**config.mk**
```make
export PLATFORM = ihp-sg13g2
export DESIGN_NAME = dvi_timing_gen_flat
export DESIGN_NICKNAME = d
export VERILOG_FILES = /design/src/rtl/dvi_timing_gen_if.sv /design/src/rtl/dvi_timing_gen.sv /design/src/flat_wrapper.sv
export SDC_FILE = /design/constraint.sdc
export NUM_CORES = 1
export LEC_CHECK = 0
export BUFFER_PORTS_ARGS = -buffer_cell sg13g2_buf_2
export CAP_MARGIN = 5
export CORE_MARGIN = 24
export CORE_UTILIZATION = 54
export CTS_CLUSTER_SIZE = 6
export DETAILED_ROUTE_END_ITERATION = 16
export GPL_TIMING_DRIVEN = 0
export PLACE_DENSITY = 0.92
export REMOVE_ABC_BUFFERS = 1
export SETUP_SLACK_MARGIN = 0.05
export SYNTH_ARGS = -nofsm -noshare
export SYNTH_HDL_FRONTEND = slang
export SYNTH_SLANG_ARGS = --single-unit
```
**constraint.sdc**
```tcl
create_clock -name clk -period 1.4 [get_ports clk]
set_clock_uncertainty 0.05 [all_clocks]
set_input_delay 0.07 -clock clk [delete_from_list [all_inputs] [get_ports clk]]
set_output_delay 0.07 -clock clk [all_outputs]
set_load 0.02 [all_outputs]
```
**src/rtl/dvi_timing_gen_if.sv**
```systemverilog
// Pixel stream from the scanout FIFO into the DVI raster timing generator.
interface dvi_timing_gen_if;
   logic [23:0] pix_data;
   logic        pix_valid;
   logic        pix_ready;

   modport master (output pix_data, pix_valid, input pix_ready);
   modport slave  (input pix_data, pix_valid, output pix_ready);
endinterface

```
**src/rtl/dvi_timing_gen.sv**
```systemverilog
// DVI raster timing: h/v blanking, syncs and den, pulls one pixel per active slot.
// Optional DVI_TIMING_UNDERFLOW_EN: starved slots show UNDERFLOW_COLOUR and set sticky underflow.
module dvi_timing_gen #(
   parameter int          H_ACTIVE         = 640,
   parameter int          H_FRONT          = 16,
   parameter int          H_SYNC           = 96,
   parameter int          H_BACK           = 48,
   parameter int          V_ACTIVE         = 480,
   parameter int          V_FRONT          = 10,
   parameter int          V_SYNC           = 2,
   parameter int          V_BACK           = 33,
   parameter bit          SYNC_POL         = 1'b0,
   parameter logic [23:0] UNDERFLOW_COLOUR = 24'hff00ff
) (
   input  logic             clk,
   input  logic             rst,
   input  logic             en,
   dvi_timing_gen_if.slave  pix,
   output logic [7:0]       d_r,
   output logic [7:0]       d_g,
   output logic [7:0]       d_b,
   output logic [1:0]       c_b,
   output logic             den,
   output logic             frame_start,
   output logic             underflow,
   input  logic             underflow_clr
);

   typedef enum logic [1:0] {S_ACT, S_FRONT, S_SYNC, S_BACK} seg_t;

   localparam logic [11:0] HA_L = 12'(H_ACTIVE - 1);
   localparam logic [11:0] HF_L = 12'(H_FRONT - 1);
   localparam logic [11:0] HS_L = 12'(H_SYNC - 1);
   localparam logic [11:0] HB_L = 12'(H_BACK - 1);
   localparam logic [11:0] VA_L = 12'(V_ACTIVE - 1);
   localparam logic [11:0] VF_L = 12'(V_FRONT - 1);
   localparam logic [11:0] VS_L = 12'(V_SYNC - 1);
   localparam logic [11:0] VB_L = 12'(V_BACK - 1);

`ifdef DVI_TIMING_UNDERFLOW_EN
   localparam logic [23:0] STARVE_COLOUR = UNDERFLOW_COLOUR;
`else
   localparam logic [23:0] STARVE_COLOUR = 24'h0;
`endif

   logic        running, run_nxt;
   seg_t        h_st, h_nxt, v_st, v_nxt;
   logic [11:0] h_cnt, hc_nxt, v_cnt, vc_nxt;
   logic        line_end, frame_end;
   logic        hs_on, vs_on, first_pix, starved;

   always_comb begin
      run_nxt   = running;
      h_nxt     = h_st;
      hc_nxt    = h_cnt;
      v_nxt     = v_st;
      vc_nxt    = v_cnt;
      line_end  = 1'b0;
      frame_end = 1'b0;
      if (!running) begin
         h_nxt   = S_ACT;
         hc_nxt  = HA_L;
         v_nxt   = S_ACT;
         vc_nxt  = VA_L;
         run_nxt = en;
      end else begin
         if (h_cnt != 12'd0) hc_nxt = h_cnt - 12'd1;
         else begin
            case (h_st)
               S_ACT:   begin h_nxt = S_FRONT; hc_nxt = HF_L; end
               S_FRONT: begin h_nxt = S_SYNC;  hc_nxt = HS_L; end
               S_SYNC:  begin h_nxt = S_BACK;  hc_nxt = HB_L; end
               default: begin h_nxt = S_ACT;   hc_nxt = HA_L; line_end = 1'b1; end
            endcase
         end
         if (line_end) begin
            if (v_cnt != 12'd0) vc_nxt = v_cnt - 12'd1;
            else begin
               case (v_st)
                  S_ACT:   begin v_nxt = S_FRONT; vc_nxt = VF_L; end
                  S_FRONT: begin v_nxt = S_SYNC;  vc_nxt = VS_L; end
                  S_SYNC:  begin v_nxt = S_BACK;  vc_nxt = VB_L; end
                  default: begin v_nxt = S_ACT;   vc_nxt = VA_L; frame_end = 1'b1; end
               endcase
            end
         end
         // both FSMs wrap to loaded ACTIVE either way; en only decides whether we keep running
         if (frame_end) run_nxt = en;
      end
   end

   assign pix.pix_ready = running && (h_st == S_ACT) && (v_st == S_ACT);
   assign hs_on         = running && (h_st == S_SYNC);
   assign vs_on         = running && (v_st == S_SYNC);
   assign first_pix     = pix.pix_ready && (h_cnt == HA_L) && (v_cnt == VA_L);
   assign starved       = pix.pix_ready && !pix.pix_valid;

   always_ff @(posedge clk) begin
      if (rst) begin
         running         <= 1'b0;
         h_st            <= S_ACT;
         h_cnt           <= HA_L;
         v_st            <= S_ACT;
         v_cnt           <= VA_L;
         den             <= 1'b0;
         {d_r, d_g, d_b} <= 24'h0;
         c_b             <= {~SYNC_POL, ~SYNC_POL};
         frame_start     <= 1'b0;
      end else begin
         running     <= run_nxt;
         h_st        <= h_nxt;
         h_cnt       <= hc_nxt;
         v_st        <= v_nxt;
         v_cnt       <= vc_nxt;
         den         <= pix.pix_ready;
         c_b         <= {vs_on ? SYNC_POL : ~SYNC_POL, hs_on ? SYNC_POL : ~SYNC_POL};
         frame_start <= first_pix;
         if (!pix.pix_ready)    {d_r, d_g, d_b} <= 24'h0;
         else if (pix.pix_valid) {d_r, d_g, d_b} <= pix.pix_data;
         else                   {d_r, d_g, d_b} <= STARVE_COLOUR;
      end
   end

`ifdef DVI_TIMING_UNDERFLOW_EN
   always_ff @(posedge clk) begin
      if (rst)                underflow <= 1'b0;
      else if (starved)       underflow <= 1'b1;
      else if (underflow_clr) underflow <= 1'b0;
   end
`else
   logic unused_clr;
   assign unused_clr = underflow_clr ^ starved;
   assign underflow  = 1'b0;
`endif

endmodule

```
**src/flat_wrapper.sv**
```systemverilog
// flat-port wrapper written by rule: the top's interface ports become plain ports
module dvi_timing_gen_flat 
#(
   parameter int          H_ACTIVE         = 640,
   parameter int          H_FRONT          = 16,
   parameter int          H_SYNC           = 96,
   parameter int          H_BACK           = 48,
   parameter int          V_ACTIVE         = 480,
   parameter int          V_FRONT          = 10,
   parameter int          V_SYNC           = 2,
   parameter int          V_BACK           = 33,
   parameter bit          SYNC_POL         = 1'b0,
   parameter logic [23:0] UNDERFLOW_COLOUR = 24'hff00ff
)
  (clk, rst, en, d_r, d_g, d_b, c_b, den, frame_start, underflow, underflow_clr, pix_pix_data, pix_pix_valid, pix_pix_ready);
  dvi_timing_gen_if pix_i ();
  input  logic clk;
  input  logic rst;
  input  logic en;
  output logic [7:0] d_r;
  output logic [7:0] d_g;
  output logic [7:0] d_b;
  output logic [1:0] c_b;
  output logic den;
  output logic frame_start;
  output logic underflow;
  input  logic underflow_clr;
  input wire logic [$bits(pix_i.pix_data)-1:0] pix_pix_data;
  input wire logic [$bits(pix_i.pix_valid)-1:0] pix_pix_valid;
  output wire logic [$bits(pix_i.pix_ready)-1:0] pix_pix_ready;
  assign pix_i.pix_data = pix_pix_data;
  assign pix_i.pix_valid = pix_pix_valid;
  assign pix_pix_ready = pix_i.pix_ready;
  dvi_timing_gen #(.H_ACTIVE(H_ACTIVE), .H_FRONT(H_FRONT), .H_SYNC(H_SYNC), .H_BACK(H_BACK), .V_ACTIVE(V_ACTIVE), .V_FRONT(V_FRONT), .V_SYNC(V_SYNC), .V_BACK(V_BACK), .SYNC_POL(SYNC_POL), .UNDERFLOW_COLOUR(UNDERFLOW_COLOUR)) u_core (.clk(clk), .rst(rst), .en(en), .pix(pix_i), .d_r(d_r), .d_g(d_g), .d_b(d_b), .c_b(c_b), .den(den), .frame_start(frame_start), .underflow(underflow), .underflow_clr(underflow_clr));
endmodule
```
==> results of run 1 <==
-- cell usage in the layout (no fill, tap or decap), types with 3 or more instances in the layout --
cell,synthesis,layout
dlygate4sd3_1,0,26
nand3b_1,5,5
xor2_1,3,3
nor4_2,3,8
buf_4,2,8
tiehi,1,57
buf_1,5,16
o21ai_1,20,20
dfrbpq_2,0,9
nor2b_1,4,3
or2_1,3,3
dfrbpq_1,57,48
inv_1,7,14
nand4_1,8,8
or4_1,3,3
nand2b_1,4,4
buf_2,2,61
a21oi_1,19,19
and2_1,31,29
buf_8,0,16
xnor2_1,4,4
nand2_1,19,18
nand3_1,9,9
nor4_1,8,3
nor3_1,7,4
nor2_1,14,14
nor3_2,0,3
-- cell type report --
type | count | area (sq um) | share of cell area
Clock buffer | 17 | 392 | 0.0583
Clock inverter | 7 | 38.1 | 0.00567
Inverter | 7 | 38.1 | 0.00567
Multi-Input combinational cell | 176 | 1820 | 0.271
Sequential cell | 57 | 2810 | 0.418
Tie cell | 58 | 421 | 0.0627
Timing Repair Buffer | 110 | 1200 | 0.178
-- worst max-delay path: stages (launching register included) --
cell      delay [ps]
dfrbpq_2         200
or4_2            290
buf_1            100
nor4_2           210
nand4_1          170
buf_2            130
nand3_1           70
o21ai_1           70
-- final timing paths --
| path | slack (ps) | start | depth (start not counted) | endpoint |
|---|---|---|---|---|
| worst max-delay path | -10 | u_core.h_cnt[11]$_SDFF_PP0_ | 7 | u_core.v_cnt[10]$_SDFFE_PP0P_ |
| worst min-delay path | 50 | pix_pix_valid | 4 | u_core.d_r[5]$_SDFF_PP0_ |
| worst max register to register | -10 | u_core.h_cnt[11]$_SDFF_PP0_ | 7 | u_core.v_cnt[10]$_SDFFE_PP0P_ |
| worst min register to register | 260 | u_core.h_cnt[11]$_SDFF_PP0_ | 2 | u_core.h_cnt[11]$_SDFF_PP0_ |
-- cell families after synthesis --
family | after synthesis | synth area share
and+or+nand+nor | 129 | 0.270
DFF | 57 | 0.599
AOI/OAI and AO/OA | 39 | 0.0759
buffers and inverters | 16 | 0.0261
xor gates and xnor gates | 7 | 0.0218
other | 2 | 0.00311
muxes | 1 | 0.00389
-- power groups by stage --
| stage | combinational [mW] | clock [mW] | sequential [mW] |
|---|---|---|---|
| finish | 0.169 | 1.42 | 2.17 |
| global route | 0.182 | 1.49 | 2.16 |
| CTS | 0.150 | 1.38 | 2.16 |
| detailed placement | 0.101 | 0 | 2.18 |
| global placement | 0.0942 | 0 | 2.18 |
| floorplan | 0.0383 | 0 | 2.19 |
-- through the flow --
stage / cell area (sq um) / TNS [ps] / hold slack (ps) / total power [mW]
after detailed placement: 5550 / -2590 / 149 / 2.28
after global routing: 6720 / -297 / 48.6 / 3.84
after floorplan: 4990 / 0 / 72.7 / 2.23
after global placement: 5490 / -9170 / 145 / 2.27
final: 6720 / -33.2 / 50.9 / 3.75
after CTS: 6470 / 0 / 39.9 / 3.69
-- state kept, by name (all words and copies together) (netlist names) --
signal and count:
u_core.h_st 2, u_core.d_g 8, u_core.v_st 2, u_core.h_cnt 12
u_core.v_cnt 12, u_core.den 1, u_core.frame_start 1, u_core.d_r 8
u_core.c_b 2, u_core.d_b 8, u_core.running 1
-- per-layer routing --
metal,vias to the layer above,wire (microns)
Metal1,1217,-
Metal2,1375,7610
Metal3,284,4730
Metal4,14,2120
Metal5,-,67
-- repair_timing --
| item | CTS | global route |
|---|---|---|
| setup endpoints to repair | 36 | 44 |
| hold buffers | 26 | 0 |
| endpoints found under the hold margin | 30 | 0 |
| pin swaps | 2 | 16 |
| setup buffers | 2 | 19 |
| resized for setup | 11 | 24 |
==> results by group, run 1 <==
Timing
  – Pins Over Slew Limit: 0
  – Max-fanout violation count: 1
  – Final WS setup: -14.1 ps
  – Period utilization: 1.01
  – Final hold violations: 0
  – RSZ-0062 raised after global routing: yes
  – Actual slew at the worst max-slew pin: 309 ps
  – Peak Freq: 707 MHz
  – Setup violations, final: 4
  – Period minus WS final: 1410 ps
  – Slew margin rel.: 0.877

GRT
  – Wire length of the first global-routing pass: 18900 microns
  – Largest net degree at the start of global routing: 17
  – Vias in the first global route: 2596
  – GRT overflow: 0
  – Metal4 Usage GRT: 0.0189
  – Initial antenna violation count: 0
  – Metal3 Use GR: 0.101
  – Grt Metal2 use: 0.261
  – GRT Overall Usage: 0.0899
  – Layer with the highest usage: Metal2

Logic synthesis
  – Register area share after synthesis: 0.599
  – Yosys warning count: 1
  – Most frequent cell after synthesis: dfrbpq_1
  – Post-synth top cells: dfrbpq_1 (57), and2_1 (31), o21ai_1 (20)
  – Synth Cell Area: 0.00466 sq mm
  – Synthesized instance count: 251
  – Dominant cells by area after synthesis: dfrbpq_1 (60%), and2_1 (6.0%), o21ai_1 (3.9%)
  – Biggest area consumer among synthesized cells: dfrbpq_1
  – Commonest register cell after synthesis: dfrbpq_1
  – Flops & latches, synth: 57
  – Distinct cells, synth: 32
  – Share of Yosys cell area claimed by the top area cell type: 0.599
  – Mean post-synth cell area: 18.6 sq um

Finish
  – Layout Nets: 456
  – P&R area growth vs syn: 44.0%
  – Final Core Density: 0.834
  – Fillers: 251
  – Share of cells above drive strength 1: 0.269
  – ANT cells: 0
  – Non-Filler Instances: 432

Die
  – I/O pins: 59
  – Placeable Area: 0.00805 sq mm
  – Die H: 141 microns
  – Rows: 23
  – DIE AREA: 0.0199 sq mm
  – Initial core utilization: 0.579
  – Die Span X: 141 microns
  – Tap cell count: 0

Power and ir drop
  – Clk pwr share: 0.378
  – Pwr dens: 558 mW/mm^2
  – Worst IR Drop VDD: 0.00402 V
  – P_sw: 0.632 mW
  – Leakage power: 146 nW
  – Sequential fraction of design power: 0.577
  – Logic pwr share: 0.045
  – Cell internal pwr: 3.12 mW
  – Switching part of the total: 0.168

Worst setup path
  – Crit end category: flop
  – Startpoint types: flop
  – CP arrival: 1570 ps
  – CP Max Fanout: 4
  – Critical path type: flop to flop
  – Worst Path Required: 1560 ps

Route
  – Vias per cell: 6.69
  – Post-route ant nets: 0
  – Avg WL per Cell: 33.6 microns
  – Via count: 2890
  – Initial DRC Count: 544
  – Drt first pass iters: 5
  – Post-route DRC: 0
  – Routed wire length: 14500 microns

Clock tree
  – Worst-Skew Late Latency: 330 ps
  – Root buf cell: buf_4
  – TritonCTS clock tree: done
  – CTS Buf Count: 17
  – H-tree levels: 4
  – CTS Buffer Depth: 2
  – Clk sink count: 57
  – Worst-path clk slew: 40 ps

Run status
  – Run status: finished, violations left
  – Failing checks: max-fanout violations, negative setup slack

Worst hold path
  – Hold/Removal Path Class: input port to flop

Placement
  – Final GP Congestion: 0.518
  – Hpwl dp: 7190 microns
  – Pre-CTS setup slack: -131 ps
  – PortBufs: 56
  – Placed cells: 362

Job
  – Max Cap Viol: 0
(Power assumes the default switching activity.)
==> run 2, diff against run 1 <==
--- a/config.mk
+++ b/config.mk
@@ -12,6 +12,7 @@
 export CTS_CLUSTER_SIZE = 6
 export DETAILED_ROUTE_END_ITERATION = 16
 export GPL_TIMING_DRIVEN = 0
+export HOLD_SLACK_MARGIN = 0.15
 export PLACE_DENSITY = 0.92
 export REMOVE_ABC_BUFFERS = 1
 export SETUP_SLACK_MARGIN = 0.05
==> results by group, run 2 (same netlist as run 1, synthesis figures left out) <==
Route
  – Metal3 WL: 5120 microns (+8.2%)
  – Routed Metal2 length: 7840 microns (+3.0%)
  – Post-route DRC: 0 (unchanged)
  – Via count: 2934 (+1.5%)
  – Post-route ant nets: 0 (unchanged)
  – Routed wire length: 15700 microns (+8.3%)
  – Vias per cell: 6.76 (+1.1%)
  – Initial DRC Count: 450 (-17%)
  – Avg WL per Cell: 36.2 microns (+7.8%)
  – Drt first pass iters: 6 (+1)
  – Metal4 WL: 2700 microns (+27%)

Worst setup path
  – Critical path, cell by cell: or4_2, nor4_1, nand4_1, o21ai_1
  – CP Max Fanout: 4 (unchanged)
  – Startpoint types: flop
  – Worst Path Required: 1520 ps (-40 ps)
  – Slowest stage delay, CP: 350 ps (+60 ps)
  – Levels on crit path: 4 (-3)
  – Slowest stage cell, crit path: nor4_1
  – Crit end category: flop
  – R2r setup slk: -150 ps (-140 ps)
  – Critical path type: flop to flop
  – CP arrival: 1670 ps (+100 ps)
  – Crit-path leading delay family: simple AND/OR/NAND/NOR gates
  – Buffer and inverter count on the worst path: 0 (-2)
  – R2R cell count: 4 (-3)

Clock tree
  – Worst-Skew Late Latency: 340 ps (about the same)
  – Root buf cell: buf_4
  – Clk sink count: 57 (unchanged)
  – TritonCTS clock tree: done
  – H-tree levels: 4 (unchanged)
  – CTS Buffer Depth: 2 (unchanged)
  – CTS Buf Count: 17 (unchanged)
  – Worst-path clk slew: 40 ps (about the same)

Finish
  – Largest registers: u_core.h_cnt: 12 flops, u_core.v_cnt: 12 flops
  – Most common cell after layout, fill and taps aside: buf_2
  – Layout Nets: 458 (+0.44%)
  – Share of cells above drive strength 1: 0.267 (-0.00124)
  – P&R area growth vs syn: 44.8%
  – Final Core Density: 0.838 (+0.00450)
  – ANT cells: 0 (unchanged)
  – Most frequent cells in the layout: buf_2 (59), tiehi (57), dfrbpq_1 (48), and2_1 (30), dlygate4sd3_1 (27)
  – Design area: 0.00675 sq mm (+0.54%)

Die
  – Rows: 23 (unchanged)
  – DIE AREA: 0.0199 sq mm (unchanged)
  – I/O pins: 59 (unchanged)
  – Tap cell count: 0 (unchanged)
  – Placeable Area: 0.00805 sq mm (unchanged)
  – Die H: 141 microns (unchanged)
  – Die Span X: 141 microns (unchanged)
  – Initial core utilization: 0.579 (unchanged)

Placement
  – PortBufs: 56 (unchanged)
  – Final GP Congestion: 0.518 (unchanged)
  – Dpl cell area: 0.00555 sq mm (unchanged)
  – Hpwl dp: 7190 microns (unchanged)

Power and ir drop
  – Worst IR Drop VDD: 0.00802 V (+100%)
  – Pwr dens: 558 mW/mm^2 (about the same)
  – Leakage power: 142 nW (-2.7%)

Timing
  – Max-fanout violation count: 1 (unchanged)
  – Final hold violations: 0 (unchanged)
  – Actual slew at the worst max-slew pin: 384 ps (+75.2 ps)
  – Final WS setup: -153 ps (-139 ps)
  – Peak Freq: 644 MHz (-8.9%)
  – Hold WS: 207 ps (+156 ps)
  – Period minus WS final: 1550 ps (+139 ps)
  – RSZ-0062 raised after global routing: yes
  – Setup violations, final: 4 (unchanged)
  – Slew margin rel.: 0.847 (-0.0300)
  – Pins Over Slew Limit: 0 (unchanged)
  – Period utilization: 1.11 (+0.0992)

Worst hold path
  – WHS Path Cells: 3 (-1)
  – Hold/Removal Path Class: input port to flop

GRT
  – GRT Overall Usage: 0.0943 (+0.00443)
  – GRT overflow: 0 (unchanged)
  – Vias in the first global route: 2600 (+0.15%)
  – Largest net degree at the start of global routing: 17 (unchanged)
  – Wire length of the first global-routing pass: 19600 microns (+3.4%)
  – Initial antenna violation count: 0 (unchanged)

Job
  – Max Cap Viol: 0 (unchanged)

Run status
  – Run status: finished, violations left
  – Failing checks: max-fanout violations, negative setup slack
run 2: cell count changes in the layout (fill, tap and decap cells not counted), sizes merged:
| cell | previous run | this run |
|---|---|---|
| dlygate4sd3 | 26 | 27 |
| buf | 101 | 102 |
run 2: path summary, 6_finish.rpt:
kind	startpoint	endpoint
worst max-delay path	u_core.h_cnt[11]$_SDFF_PP0_	u_core.v_cnt[10]$_SDFFE_PP0P_
worst min-delay path	pix_pix_data[13]	u_core.d_g[5]$_SDFF_PP0_
worst max register to register	u_core.h_cnt[11]$_SDFF_PP0_	u_core.v_cnt[10]$_SDFFE_PP0P_
worst min register to register	u_core.h_cnt[11]$_SDFF_PP0_	u_core.h_cnt[11]$_SDFF_PP0_
run 2: area by class of cell:
| cell class | instances | area [sq um] |
|---|---|---|
| inverters | 7 | 38.1 |
| fillers | 258 | 1300 |
| clock inverters | 7 | 38.1 |
| flip-flops and latches | 57 | 2810 |
| repair buffers | 112 | 1210 |
| tie cells | 58 | 421 |
| clock buffers | 17 | 392 |
| multi-input cells | 176 | 1850 |
run 2: worst reg2reg max path, stage by stage (launching register included):
cell	delay [ps]
dfrbpq_2	200
or4_2	290
nor4_1	350
nand4_1	270
o21ai_1	230
run 2: what timing repair did:
action                                  CTS  global route
setup buffers                             2            20
resized for setup                        11            25
pin swaps                                 2            18
hold endpoints to repair                 51             0
endpoints found under the setup margin   36            50
hold buffers                             27             0
run 2: per-stage QoR:
step / worst slack, ps / total power [mW] / instances / setup TNS, ps
after global routing: -158 / 3.87 / 434 / -822
after floorplan: 25.7 / 2.23 / 298 / 0
after CTS: 49.6 / 3.69 / 415 / 0
after global placement: -384 / 2.27 / 354 / -9170
after detailed placement: -131 / 2.28 / 362 / -2590
final: -153 / 3.77 / 434 / -253
run 2: where the power goes:
group          switching (mW)  internal (mW)
registers             0.00851           2.16
logic                  0.0851         0.0869
clock network           0.556          0.875
run 2: routing by layer:
layer | GRT usage | part of all wire | vias up
Metal4 | 0.0250 | 0.17 | 20
Metal3 | 0.105 | 0.33 | 331
Metal1 | - | - | 1224
Metal5 | 0 | 0.0048 | -
Metal2 | 0.271 | 0.50 | 1359
==> run 3, diff against run 2 <==
--- a/config.mk
+++ b/config.mk
@@ -8,12 +8,12 @@
 export BUFFER_PORTS_ARGS = -buffer_cell sg13g2_buf_2
 export CAP_MARGIN = 5
 export CORE_MARGIN = 24
-export CORE_UTILIZATION = 54
+export CORE_UTILIZATION = 35
 export CTS_CLUSTER_SIZE = 6
 export DETAILED_ROUTE_END_ITERATION = 16
 export GPL_TIMING_DRIVEN = 0
 export HOLD_SLACK_MARGIN = 0.15
-export PLACE_DENSITY = 0.92
+export PLACE_DENSITY = 0.67
 export REMOVE_ABC_BUFFERS = 1
 export SETUP_SLACK_MARGIN = 0.05
 export SYNTH_ARGS = -nofsm -noshare
==> results by group, run 3 (same netlist as run 1, synthesis figures left out) <==
Run status
  – Run status: finished, violations left
  – Failing checks: max-fanout violations

Power and ir drop
  – Pwr dens: 555 mW/mm^2 (-0.62%)
  – Tot Pwr: 3.66 mW (-2.9%)
  – Leakage power: 416 nW (+190%)
  – Worst IR Drop VDD: 0.0113 V (+41%)

Timing
  – Total negative setup slack: 0 ps (+253 ps)
  – Slew margin rel.: 0.900 (+0.0533)
  – Final hold violations: 0 (unchanged)
  – Actual slew at the worst max-slew pin: 251 ps (-134 ps)
  – Period utilization: 0.933 (-0.176)
  – Pins Over Slew Limit: 0 (unchanged)
  – Period minus WS final: 1310 ps (-247 ps)
  – Final WS setup: 93.9 ps (+247 ps)
  – Setup violations, final: 0 (-4)
  – Hold WS: 180 ps (-26.9 ps)
  – RSZ-0062 raised after global routing: yes
  – Peak Freq: 766 MHz (+19%)
  – Max-fanout violation count: 1 (unchanged)

Clock tree
  – H-tree levels: 4 (unchanged)
  – Worst-path clk slew: 30 ps (about the same)
  – Root buf cell: buf_4
  – Worst-Skew Late Latency: 330 ps (about the same)
  – CTS Buf Count: 17 (unchanged)
  – Clk sink count: 57 (unchanged)
  – CTS Buffer Depth: 2 (unchanged)
  – TritonCTS clock tree: done

Worst setup path
  – Slowest stage cell, crit path: or4_2
  – Critical path, cell by cell: or4_2, or4_1, or2_1, buf_1, o21ai_1, nand3_1
  – CP arrival: 1460 ps (-210 ps)
  – Startpoint types: flop
  – Critical path type: flop to flop
  – Crit end category: flop
  – Crit-path leading delay family: simple AND/OR/NAND/NOR gates
  – Worst Path Required: 1550 ps (+30 ps)
  – Buffer and inverter count on the worst path: 1 (+1)
  – CP Max Fanout: 5 (+1)
  – Slowest stage delay, CP: 290 ps (-60 ps)

Route
  – Vias per cell: 5.31 (-21%)
  – Avg WL per Cell: 22.3 microns (-39%)
  – Routed Metal2 length: 5910 microns (-25%)
  – Initial DRC Count: 133 (-70%)
  – Post-route DRC: 0 (unchanged)
  – Drt first pass iters: 4 (-2)
  – Metal4 WL: 259 microns (-90%)
  – Routed wire length: 9430 microns (-40%)
  – Post-route ant nets: 0 (unchanged)
  – Via count: 2248 (-23%)
  – Top Metal Used: Metal4
  – Metal3 WL: 3260 microns (-36%)

Finish
  – Non-Filler Instances: 423 (-2.5%)
  – Share of cells above drive strength 1: 0.234 (-0.0332)
  – P&R area growth vs syn: 41.6%
  – Layout Nets: 447 (-2.4%)
  – Most common cell after layout, fill and taps aside: buf_2
  – Most frequent cells in the layout: buf_2 (59), tiehi (57), dfrbpq_1 (55), and2_1 (30), dlygate4sd3_1 (27)
  – Largest registers: u_core.h_cnt: 12 flops, u_core.v_cnt: 12 flops
  – ANT cells: 0 (unchanged)

Placement
  – Hpwl dp: 6850 microns (-4.7%)
  – PortBufs: 56 (unchanged)
  – Pre-CTS setup slack: -182 ps (-51.5 ps)
  – Final GP Congestion: 0.504 (-2.8%)
  – Placed cells: 362 (unchanged)

Die
  – DIE AREA: 0.0267 sq mm (+34%)
  – Initial core utilization: 0.369 (-0.210)
  – Placeable Area: 0.0126 sq mm (+57%)
  – I/O pins: 59 (unchanged)
  – Rows: 29 (+26%)
  – Tap cell count: 0 (unchanged)
  – Die Span X: 163 microns (+16%)
  – Die H: 163 microns (+16%)

GRT
  – Wire length of the first global-routing pass: 14500 microns (-26%)
  – Largest net degree at the start of global routing: 17 (unchanged)
  – GRT overflow: 0 (unchanged)
  – Initial antenna violation count: 0 (unchanged)
  – Vias in the first global route: 2260 (-13%)
  – GRT Overall Usage: 0.0503 (-0.0440)

Job
  – Max Cap Viol: 0 (unchanged)

Worst hold path
  – Hold/Removal Path Class: input port to flop
run 3: path summary, 6_finish.rpt:
path                               startpoint                           end  cells after the start  slack, ps
setup / recovery  u_core.h_cnt[10]$_SDFF_PP0_  u_core.v_cnt[8]$_SDFFE_PP1P_                      6         90
hold / removal                            rst     u_core.running$_SDFF_PP0_                      3        180
setup reg to reg  u_core.h_cnt[10]$_SDFF_PP0_  u_core.v_cnt[8]$_SDFFE_PP1P_                      6         90
hold reg to reg   u_core.h_cnt[11]$_SDFF_PP0_   u_core.h_cnt[11]$_SDFF_PP0_                      2        250
run 3: repair_timing:
item | CTS | global route
endpoints found under the hold margin | 48 | 0
setup buffers | 4 | 7
resized for setup | 9 | 11
hold buffers | 27 | 0
setup endpoints to repair | 38 | 35
pin swaps | 2 | 7
run 3: metal layers:
layer | vias to the layer above | global-route usage
Metal1 | 1200 | -
Metal2 | 992 | 0.141
Metal3 | 56 | 0.0687
Metal4 | 0 | 0
Metal5 | - | 0
run 3: power breakdown:
group          switching, mW  total (mW)  internal (mW)
Sequential           0.00636        2.16           2.16
Combinational         0.0679       0.153         0.0853
Clock                  0.471        1.35          0.874
Total                  0.546        3.66           3.12
run 3: worst reg2reg max path, delay by kind of cell, from the launching register on:
family	cells	stage delay (ps)
buf+inv	1	90
flops	1	200
compound gates	1	120
simple gates	4	720
run 3: cell type report:
cell class | instances | area, sq um
clock buffers | 17 | 392
clock inverters | 7 | 38.1
fillers | 717 | 6030
inverters | 7 | 38.1
multi-input cells | 176 | 1790
flip-flops and latches | 57 | 2800
tie cells | 58 | 421
repair buffers | 101 | 1120
run 3: per-stage QoR:
step,cell area (sq um),util
floorplan,4990,-
global placement,5490,0.435
detailed placement,5550,0.440
CTS,6480,0.514
global route,6600,0.523
finish,6600,0.523
